==> config.mk <==
export PLATFORM = asap7
export DESIGN_NAME = load_store_unit
export DESIGN_NICKNAME = d
export VERILOG_FILES = /design/src/rtl/load_store_unit.sv
export SDC_FILE = /design/constraint.sdc
export NUM_CORES = 1
export LEC_CHECK = 0
export ABC_CLOCK_PERIOD_IN_PS = 312
export BUFFER_PORTS_ARGS = -buffer_cell BUFx2_ASAP7_75t_R
export CAP_MARGIN = 40
export CORE_ASPECT_RATIO = 1.75
export CORE_MARGIN = 1
export CORE_UTILIZATION = 30
export CORNER = BC
export CTS_CLUSTER_SIZE = 30
export DETAILED_ROUTE_END_ITERATION = 12
export GPL_ROUTABILITY_DRIVEN = 1
export GPL_TIMING_DRIVEN = 0
export SKIP_LAST_GASP = 1
export SLEW_MARGIN = 20
export SYNTH_ARGS = -nofsm -noshare
export SYNTH_HDL_FRONTEND = slang
export SYNTH_SLANG_ARGS = --single-unit
==> constraint.sdc <==
# times in ps, capacitances in fF
create_clock -name clk_cpu -period 312 [get_ports clk_cpu]
set_input_delay 46.8 -clock clk_cpu [delete_from_list [all_inputs] [get_ports clk_cpu]]
set_output_delay 46.8 -clock clk_cpu [all_outputs]
set_load 0.5 [all_outputs]
==> src/rtl/load_store_unit.sv <==
// ----------------------------------------------------------------------------
// load_store_unit
//
// This is the memory stage that sits directly after the ALU. The ALU result is
// the effective address and rt is the store data. The unit runs one load or
// store per accepted request over a req/ack data-memory port. Loads return
// sign- or zero-extended data to register writeback. Byte lanes are
// little-endian, so addr[1:0] = 0 selects bits 7:0.
//
// Configuration macro: LSU_MISALIGN_TRAP_EN
//   defined   : a misaligned half or word access faults with cause 01 and
//               issues no memory request.
//   undefined : the low address bits are forced to natural alignment and the
//               access proceeds normally.
//
// Parameter:
//   TIMEOUT_CYCLES : number of ACCESS cycles without mem_ack before a bus-error
//                    fault is raised. 0 disables the timeout.
//
// Ports:
//   clk_cpu      in   CPU clock; all state updates on the rising edge
//   reset        in   asynchronous, active-low reset
//   req_valid    in   request present on op/addr/wdata/rd
//   req_ready    out  unit can accept a request this cycle
//   op           in   MIPS load/store opcode
//   addr         in   effective address
//   wdata        in   store data, right-justified
//   rd           in   load destination register
//   mem_req      out  memory request, held until mem_ack
//   mem_we       out  1 = store
//   mem_addr     out  word address
//   mem_be       out  byte enables
//   mem_wdata    out  store data replicated into the selected lanes
//   mem_ack      in   memory done; mem_rdata is valid in the same cycle
//   mem_rdata    in   load word
//   wb_valid     out  one-cycle pulse: load result on wb_rd/wb_data
//   wb_rd        out  writeback register
//   wb_data      out  extended load data
//   fault        out  one-cycle pulse: request terminated with an error
//   fault_cause  out  01 misaligned, 10 timeout, 11 illegal op; held until
//                     the next fault
// ----------------------------------------------------------------------------
module load_store_unit #(
    parameter int unsigned TIMEOUT_CYCLES = 16
) (
    input  logic        clk_cpu,
    input  logic        reset,
    input  logic        req_valid,
    output logic        req_ready,
    input  logic [5:0]  op,
    input  logic [31:0] addr,
    input  logic [31:0] wdata,
    input  logic [4:0]  rd,
    output logic        mem_req,
    output logic        mem_we,
    output logic [31:0] mem_addr,
    output logic [3:0]  mem_be,
    output logic [31:0] mem_wdata,
    input  logic        mem_ack,
    input  logic [31:0] mem_rdata,
    output logic        wb_valid,
    output logic [4:0]  wb_rd,
    output logic [31:0] wb_data,
    output logic        fault,
    output logic [1:0]  fault_cause
);

    localparam logic [5:0] OP_LB  = 6'b100000;
    localparam logic [5:0] OP_LH  = 6'b100001;
    localparam logic [5:0] OP_LW  = 6'b100011;
    localparam logic [5:0] OP_LBU = 6'b100100;
    localparam logic [5:0] OP_LHU = 6'b100101;
    localparam logic [5:0] OP_SB  = 6'b101000;
    localparam logic [5:0] OP_SH  = 6'b101001;
    localparam logic [5:0] OP_SW  = 6'b101011;

    localparam logic [1:0] SZ_BYTE = 2'b00;
    localparam logic [1:0] SZ_HALF = 2'b01;
    localparam logic [1:0] SZ_WORD = 2'b10;

    localparam logic [1:0] CAUSE_MISALIGN = 2'b01;
    localparam logic [1:0] CAUSE_TIMEOUT  = 2'b10;
    localparam logic [1:0] CAUSE_ILLEGAL  = 2'b11;

    // The counter never passes TIMEOUT_CYCLES, so this width always holds it.
    localparam int TW = $clog2(TIMEOUT_CYCLES + 2);

    typedef enum logic [1:0] {
        ST_IDLE,
        ST_ACCESS,
        ST_RESP
    } state_t;

    state_t state_q, state_d;

    logic          req_ready_q, req_ready_d;
    logic          mem_req_q, mem_req_d;
    logic          mem_we_q, mem_we_d;
    logic [31:0]   mem_addr_q, mem_addr_d;
    logic [3:0]    mem_be_q, mem_be_d;
    logic [31:0]   mem_wdata_q, mem_wdata_d;
    logic          wb_valid_q, wb_valid_d;
    logic [4:0]    wb_rd_q, wb_rd_d;
    logic [31:0]   wb_data_q, wb_data_d;
    logic          fault_q, fault_d;
    logic [1:0]    fault_cause_q, fault_cause_d;

    logic          is_load_q, is_load_d;
    logic [1:0]    ld_size_q, ld_size_d;
    logic          ld_signed_q, ld_signed_d;
    logic [1:0]    ld_off_q, ld_off_d;
    logic [4:0]    rd_q, rd_d;
    logic [TW-1:0] timer_q, timer_d;

    logic          accept;
    logic          in_legal;
    logic          in_load;
    logic          in_signed;
    logic [1:0]    in_size;
    logic          in_misalign;
    logic [1:0]    in_off;
    logic [3:0]    in_be;
    logic [31:0]   in_wdata;
    logic          go_access;
    logic          go_error;
    logic          timeout_hit;
    logic [TW-1:0] timer_inc;

    assign accept = req_valid && req_ready_q;

    // Decode the incoming opcode into access size, direction and signedness.
    always_comb begin
        in_legal  = 1'b1;
        in_load   = 1'b0;
        in_signed = 1'b0;
        in_size   = SZ_BYTE;
        case (op)
            OP_LB:  begin in_load = 1'b1; in_signed = 1'b1; in_size = SZ_BYTE; end
            OP_LH:  begin in_load = 1'b1; in_signed = 1'b1; in_size = SZ_HALF; end
            OP_LW:  begin in_load = 1'b1;                   in_size = SZ_WORD; end
            OP_LBU: begin in_load = 1'b1;                   in_size = SZ_BYTE; end
            OP_LHU: begin in_load = 1'b1;                   in_size = SZ_HALF; end
            OP_SB:  in_size = SZ_BYTE;
            OP_SH:  in_size = SZ_HALF;
            OP_SW:  in_size = SZ_WORD;
            default: in_legal = 1'b0;
        endcase
    end

    // Alignment handling: either trap on misalignment, or round the lane
    // offset down to the natural boundary of the access size.
    always_comb begin
        in_misalign = 1'b0;
        in_off      = addr[1:0];
`ifdef LSU_MISALIGN_TRAP_EN
        if (in_size == SZ_HALF) begin
            in_misalign = addr[0];
        end else if (in_size == SZ_WORD) begin
            in_misalign = (addr[1:0] != 2'b00);
        end
`else
        if (in_size == SZ_HALF) begin
            in_off = {addr[1], 1'b0};
        end else if (in_size == SZ_WORD) begin
            in_off = 2'b00;
        end
`endif
    end

    // Byte enables and lane-replicated store data for the incoming request.
    always_comb begin
        in_be    = 4'b1111;
        in_wdata = wdata;
        case (in_size)
            SZ_BYTE: begin
                in_be    = 4'b0001 << in_off;
                in_wdata = {4{wdata[7:0]}};
            end
            SZ_HALF: begin
                in_be    = 4'b0011 << {in_off[1], 1'b0};
                in_wdata = {2{wdata[15:0]}};
            end
            default: begin
                in_be    = 4'b1111;
                in_wdata = wdata;
            end
        endcase
    end

    assign go_access = accept && in_legal && !in_misalign;
    assign go_error  = accept && (!in_legal || in_misalign);

    // The expiry cycle is the one whose un-acked end would bring the count to
    // TIMEOUT_CYCLES; an ack in that same cycle still completes the access.
    assign timer_inc   = timer_q + TW'(1);
    assign timeout_hit = (TIMEOUT_CYCLES != 0) && !mem_ack &&
                         (timer_inc == TW'(TIMEOUT_CYCLES));

    // Select the addressed lane from the returned word and extend it.
    function automatic logic [31:0] extract_load(
        input logic [31:0] word,
        input logic [1:0]  off,
        input logic [1:0]  size,
        input logic        sgn
    );
        logic [7:0]  b;
        logic [15:0] h;
        logic [31:0] result;
        case (off)
            2'd0:    b = word[7:0];
            2'd1:    b = word[15:8];
            2'd2:    b = word[23:16];
            default: b = word[31:24];
        endcase
        h = off[1] ? word[31:16] : word[15:0];
        case (size)
            SZ_BYTE: result = sgn ? {{24{b[7]}}, b} : {24'd0, b};
            SZ_HALF: result = sgn ? {{16{h[15]}}, h} : {16'd0, h};
            default: result = word;
        endcase
        return result;
    endfunction

    // State register.
    always_ff @(posedge clk_cpu or negedge reset) begin
        if (!reset) begin
            state_q <= ST_IDLE;
        end else begin
            state_q <= state_d;
        end
    end

    // Next-state logic. RESP accepts like IDLE so requests can overlap.
    always_comb begin
        state_d = state_q;
        case (state_q)
            ST_IDLE, ST_RESP: begin
                if (go_access) begin
                    state_d = ST_ACCESS;
                end else if (go_error) begin
                    state_d = ST_RESP;
                end else begin
                    state_d = ST_IDLE;
                end
            end
            ST_ACCESS: begin
                if (mem_ack || timeout_hit) begin
                    state_d = ST_RESP;
                end
            end
            default: state_d = ST_IDLE;
        endcase
    end

    // Output and datapath next values. Every output is registered, so each
    // value is computed for the state being entered.
    always_comb begin
        req_ready_d   = (state_d != ST_ACCESS);
        mem_req_d     = (state_d == ST_ACCESS);
        mem_we_d      = mem_we_q;
        mem_addr_d    = mem_addr_q;
        mem_be_d      = mem_be_q;
        mem_wdata_d   = mem_wdata_q;
        wb_valid_d    = 1'b0;
        wb_rd_d       = wb_rd_q;
        wb_data_d     = wb_data_q;
        fault_d       = 1'b0;
        fault_cause_d = fault_cause_q;
        is_load_d     = is_load_q;
        ld_size_d     = ld_size_q;
        ld_signed_d   = ld_signed_q;
        ld_off_d      = ld_off_q;
        rd_d          = rd_q;
        timer_d       = '0;

        case (state_q)
            ST_IDLE, ST_RESP: begin
                if (go_access) begin
                    mem_we_d    = !in_load;
                    mem_addr_d  = {addr[31:2], 2'b00};
                    mem_be_d    = in_be;
                    mem_wdata_d = in_wdata;
                    is_load_d   = in_load;
                    ld_size_d   = in_size;
                    ld_signed_d = in_signed;
                    ld_off_d    = in_off;
                    rd_d        = rd;
                end else if (go_error) begin
                    fault_d       = 1'b1;
                    fault_cause_d = in_legal ? CAUSE_MISALIGN : CAUSE_ILLEGAL;
                end
            end
            ST_ACCESS: begin
                timer_d = timer_inc;
                if (mem_ack) begin
                    if (is_load_q) begin
                        wb_valid_d = 1'b1;
                        wb_rd_d    = rd_q;
                        wb_data_d  = extract_load(mem_rdata, ld_off_q,
                                                  ld_size_q, ld_signed_q);
                    end
                end else if (timeout_hit) begin
                    fault_d       = 1'b1;
                    fault_cause_d = CAUSE_TIMEOUT;
                end
            end
            default: ;
        endcase
    end

    // Output and datapath registers. req_ready comes out of reset high
    // because the unit starts in IDLE.
    always_ff @(posedge clk_cpu or negedge reset) begin
        if (!reset) begin
            req_ready_q   <= 1'b1;
            mem_req_q     <= 1'b0;
            mem_we_q      <= 1'b0;
            mem_addr_q    <= '0;
            mem_be_q      <= '0;
            mem_wdata_q   <= '0;
            wb_valid_q    <= 1'b0;
            wb_rd_q       <= '0;
            wb_data_q     <= '0;
            fault_q       <= 1'b0;
            fault_cause_q <= '0;
            is_load_q     <= 1'b0;
            ld_size_q     <= '0;
            ld_signed_q   <= 1'b0;
            ld_off_q      <= '0;
            rd_q          <= '0;
            timer_q       <= '0;
        end else begin
            req_ready_q   <= req_ready_d;
            mem_req_q     <= mem_req_d;
            mem_we_q      <= mem_we_d;
            mem_addr_q    <= mem_addr_d;
            mem_be_q      <= mem_be_d;
            mem_wdata_q   <= mem_wdata_d;
            wb_valid_q    <= wb_valid_d;
            wb_rd_q       <= wb_rd_d;
            wb_data_q     <= wb_data_d;
            fault_q       <= fault_d;
            fault_cause_q <= fault_cause_d;
            is_load_q     <= is_load_d;
            ld_size_q     <= ld_size_d;
            ld_signed_q   <= ld_signed_d;
            ld_off_q      <= ld_off_d;
            rd_q          <= rd_d;
            timer_q       <= timer_d;
        end
    end

    assign req_ready   = req_ready_q;
    assign mem_req     = mem_req_q;
    assign mem_we      = mem_we_q;
    assign mem_addr    = mem_addr_q;
    assign mem_be      = mem_be_q;
    assign mem_wdata   = mem_wdata_q;
    assign wb_valid    = wb_valid_q;
    assign wb_rd       = wb_rd_q;
    assign wb_data     = wb_data_q;
    assign fault       = fault_q;
    assign fault_cause = fault_cause_q;

endmodule

# Yosys cells after proc, flatten, opt, wreduce, memory -nomap -nowiden
# Index checks and enable logic that the tools add are counted.
[totals] elab_cells=97 regBits=128 inputBits=111
[op_classes] add_sub_neg=1 muxes=32 eq_ne=22 shift=2 n_reduce_logical=22
[op_table] op="one-hot mux 32 bit (2 select lines)" n=2
[op_table] op="2-to-1 mux 32 bit" n=2
[op_table] op="equality test 6 bit, second input constant" n=8
[op_table] op="one-hot mux 8 bit (3 select lines)" n=1
[op_table] op="2-to-1 mux 2 bit" n=10
[op_table] op="2-to-1 mux 16 bit" n=1
[op_table] op="one-hot mux 2 bit (2 select lines)" n=3
[op_table] op="equality test 2 x 1 -> 1 bit, second input constant" n=5
[op_table] op="2-to-1 mux 1 bit" n=10
[op_table] op="zero test 2 bit" n=4
[op_table] op="inequality test 2 bit, second input constant" n=4
[op_table] op="one-hot mux 4 bit (2 select lines)" n=1
[op_table] op="OR reduction 8 bit" n=1
[op_table] op="equality test 2 bit, second input constant" n=3
[op_table] op="OR reduction 2 bit" n=3
[op_table] op="adder 5 x 1 -> 5 bit, second input constant" n=1
[op_table] op="equality test 5 bit, second input constant" n=1
[op_table] op="2-to-1 mux 5 bit" n=1
[op_table] op="AND reduction 5 bit" n=1
[op_table] op="OR reduction 5 bit" n=1
[op_table] op="logical AND 1 bit" n=4
[op_table] op="left shift 1 x 2 -> 4 bit, first input constant" n=1
[op_table] op="left shift 2 x 2 -> 4 bit, first input constant" n=1
[op_table] op="zero test 1 bit" n=3
[op_table] op="7 further kinds" n=7

# Logic depth before layout (Yosys ltp)
[depth] word_depth=9 mapped_depth=7 depth_no_buf=5

# Worst setup path after synthesis
# No wires, ideal clock.
[synth_timing] kind="input port to flip-flop" from="input op[1]" to="register mem_be_q[1] (netlist: mem_be[1])" required_time_ps=296.7 slack_ps=113.9 arrival_ps=182.8 path_stages=6 path_cell_list="BUFx2 -> AND5x1 -> BUFx2 -> INVx1 -> AO221x1 -> OAI21x1"
[synth_between] elab_chain_cells=8 elab_cells_between_ends=23 cone_classes="eq/ne: 10; shift: 2; mux: 5; reduce/logical: 6"
[synth_rtl] item="start, declared" line_no="50" text="input logic [5:0] op,"
[synth_rtl] item="equality test 6 bit" line_no="137" text="case (op)"
[synth_rtl] item="OR reduction 3 bit (no source line) or OR reduction 2 bit (tied branches)"
[synth_rtl] item="one-hot mux 2 bit (2 select lines)" line_no="137"
[synth_rtl] item="equality test 2 bit" line_no="164" text="end else if (in_size == SZ_WORD) begin"
[synth_rtl] item="2-to-1 mux 2 bit" line_no="164"
[synth_rtl] item="2-to-1 mux 2 bit" line_no="162" text="if (in_size == SZ_HALF) begin"
[synth_rtl] item="left shift 2 x 2 -> 4 bit or left shift 1 x 2 -> 4 bit (tied branches)" line_no="180, 176"
[synth_rtl] item="one-hot mux 4 bit (2 select lines)" line_no="174" text="case (in_size)"
[synth_rtl] item="end signal, assigned" line_no="337" text="mem_be_q <= mem_be_d;"
[synth_rtl] item="end, declared" line_no="100" text="logic [3:0] mem_be_q, mem_be_d;"
# Parallel ways exist; a longest one is shown, timed or not.
# A chain may end at the register's enable or synchronous reset.

# Final worst setup path
[layout_timing] from="register ld_size_q[0]" to="register wb_data_q[30] (netlist: wb_data[30])"
[layout_between] elab_chain_cells=2 elab_cells_between_ends=3 cone_classes="eq/ne: 1; mux: 1; reduce/logical: 1"
[layout_rtl] item="start, declared" line_no="109" text="logic [1:0] ld_size_q, ld_size_d;"
[layout_rtl] item="start signal, assigned" line_no="345" text="ld_size_q <= ld_size_d;"
[layout_rtl] item="equality test 2 x 1 -> 1 bit or zero test 2 bit (tied branches)" line_no="216" text="case (size)"
[layout_rtl] item="one-hot mux 32 bit (2 select lines) (*)" line_no="216"
[layout_rtl] item="end signal, assigned" line_no="341" text="wb_data_q <= wb_data_d;"
[layout_rtl] item="end, declared" line_no="104" text="logic [31:0] wb_data_q, wb_data_d;"
# Mark *: on every way between the ends. The rest lies on a longest branch, timed or not.

==> results.yml <==
sta:
  drv_slew: 0
  period_minus_slack_ps: 227
  finalCritPeriodShare_pct: 72.6
  worst_pin_slew_ps: 119
  max_freq_mhz: 4410
  slew-limit-headroom_pct: 62.8
  fin_worst_skew_ps: 6.32
  finalHoldViolCount: 0
  finalSetupTns_ps: 0
  final-setup-viol-count: 0
  rsz0062_at_grt: "no"
yosys:
  ys_types: 34
  ys_ff_latch: 127
  ys.flop_type: "DFFASRHQNx1"
  synth_compound_area_share_pct: 24.3
  syn_avg_cell_area_um2: 0.141
  yosys_warnings: 1
  synth_comb_area_leader: "compound AO/OA/AOI/OAI gates"
  synth_fa_ha_area_share_pct: 0
  synth.yosys.seq_area_share_pct: 50.6
  synthArstFlopShare_pct: 100
  synth-xor-area-share_pct: 0.169
  synth-simple-area-share_pct: 15.4
  syn_area_um2: 95.1
  netlist_instances: 673
global_route:
  grt_pass1_vias: 7291
  grtUsageTotal_pct: 8.65
  grt_pass1_wl_um: 4150
  grt-ovfl-total: 0
  grt_max_degree: 51
drt:
  wl_per_cell_um: 2.27
  drtAntennaViolNets: 0
  drt_iter0_markers: 225
  num_vias: 7680
  vias_per_cell: 6.22
  drc: 0
  drt_pass1_iterations: 4
  routed_wl_um: 2810
floorplanning:
  fp.dieW_um: 15.5
  io_pins: 223
  start_util_pct: 30.6
  dieHeight_um: 25.5
  dieArea_um2: 395
  fp-row-count: 86
  core_um2: 311
clock_network:
  path_clk_slew_ps: 10
  ctsResizeCount: 0
  cts_buffers: 17
  cts_sinks: 127
  clock_path_buffers: 2
  cts_max_level: 4
  hold_buffers: 9
  clock-root-buffer: "BUFx8"
  post-cts-setup-buffers: 0
  clk_latency_ps: 61
  cts_tree: "built"
critical_path:
  startpoint: "ld_size_q[0]"
  crit_family: "compound AO/OA/AOI/OAI gates"
  crit_type: "reg2reg"
  start_kind: "flop"
  max_stage_delay_ps: 56
  r2r-start: "ld_size_q[0]"
  cp_max_fo: 10
  crit_slowest_cell: "DFFASRHQNx1"
  end_kind: "flop"
  critPathRequiredTime_ps: 357
  crit_top_cell: "OA22x2"
  critPathBufInv: 2
  crit_arrival_ps: 271
  cp_cell_sequence: "INVx1 > AND2x2 > AO21x1 > OA22x2 > BUFx3 > OA22x2"
power_and_ir_drop:
  p_per_area_nw_per_um2: 20300
  power_leakage_nw: 65.4
  ir_drop_uv: 5300
  power_mw: 2.64
finish:
  diodes: 0
  layout_common_cells: "BUFx2, INVx1, DFFASRHQNx1, TIEHIx1, AND2x2"
  layout.nets: 1161
  area_growth_pct: 37.1
  drive_gt1_share_pct: 44.3
  mostFrequentLayoutCell: "BUFx2"
placed_design:
  place_congestion: 0.609
  io_buffer_count: 219
  post-dp-hpwl_um: 2190
worst_hold_path:
  worstHoldStart: "addr[1]"
  hold_class: "in2reg"
status:
  status: "completed"
job:
  maxCapViolCount: 0
==> area by class of cell <==
type	count	area, um^2
Tie cell	129	5.64
Multi-Input combinational cell	373	38.0
Clock buffer	25	6.72
Sequential cell	127	48.1
Clock inverter	7	0.569
Tap cell	172	5.02
Inverter	134	5.90
Timing Repair Buffer	231	17.4
Fill cell	1661	181
Buffer	37	2.96
==> state kept, by name, summed over array words and instances (netlist names) <==
register and flops:
fault 1, fault_cause 2, is_load_q 1, ld_off_q 2, ld_signed_q 1, ld_size_q 2, mem_addr 30, mem_be 4
mem_req 1, mem_wdata 32, mem_we 1, rd_q 5, req_ready 1, state_q 1, timer_q 5, wb_data 32
wb_rd 5, wb_valid 1
==> worst min-delay path: stages <==
cell,delay [ps]
BUFx2,14
OAI21x1,7
AOI22x1,7
==> cell families after synthesis <==
logic type	after synthesis
XOR/XNOR	1
AO/OA/AOI/OAI	206
buffers and inverters	171
flip-flops	127
AND/OR/NAND/NOR	166
other	2
==> layer usage <==
layer  global-route usage, %  vias to the layer above  wire length [um]
M6                         0                        0                 0
M5                      3.60                        0               159
M2                      16.3                     4211               956
M7                         0                        -                 0
M3                      18.3                      487              1410
M1                         -                     2843                 -
M4                      4.06                      139               284
==> worst paths after layout <==
check	to	cells past startpoint	slack, ps
setup reg to reg	wb_data[30]	6	85
hold reg to reg	is_load_q	1	38
hold / removal	mem_be[3]	3	5
max in group asynchronous	mem_addr[17]	3	225
setup / recovery	wb_data[30]	6	85
min in group asynchronous	mem_wdata[19]	2	7
==> power by group <==
group | total, mW | switching, mW | internal [mW]
registers | 0.910 | 0.0874 | 0.823
logic | 0.806 | 0.356 | 0.450
clock network | 0.928 | 0.306 | 0.623
==> metrics by stage <==
stage          instance area (um^2)  utilization, %  hold WS (ps)  setup slack, ps  std cells
6_report                        130            41.9          5.33             85.4       1235
5_1_grt                         130            41.9          5.12             76.0       1235
2_1_floorplan                   101               -          21.0              114        800
3_3_place_gp                    122            39.1          37.8             35.9       1191
4_1_cts                         130            41.9          2.23             82.9       1234
3_5_place_dp                    122            39.3          38.0             81.7       1193
==> Yosys cell counts, types with 2 or more instances <==
cell,number,share of area (%)
OR3x1,24,2.2
AOI22x1,14,2.1
INVx1,132,6.1
OR4x1,4,0.43
OA21x2,34,3.7
AO22x1,4,0.55
BUFx3,5,0.46
AND2x2,82,7.5
DFFASRHQNx1,127,51
OR2x2,4,0.37
AND3x1,8,0.74
OA22x2,24,3.7
AO21x1,68,6.3
AO32x1,9,1.1
NAND2x1,34,3.1
AO221x1,10,1.5
OAI21x1,5,0.61
AOI21x1,13,1.6
OA211x2,22,2.7
BUFx6f,2,0.31
OR5x1,2,0.25
BUFx2,29,2.2
NOR2x1,6,0.55
Note: power is estimated with default switching activity, not from simulation.
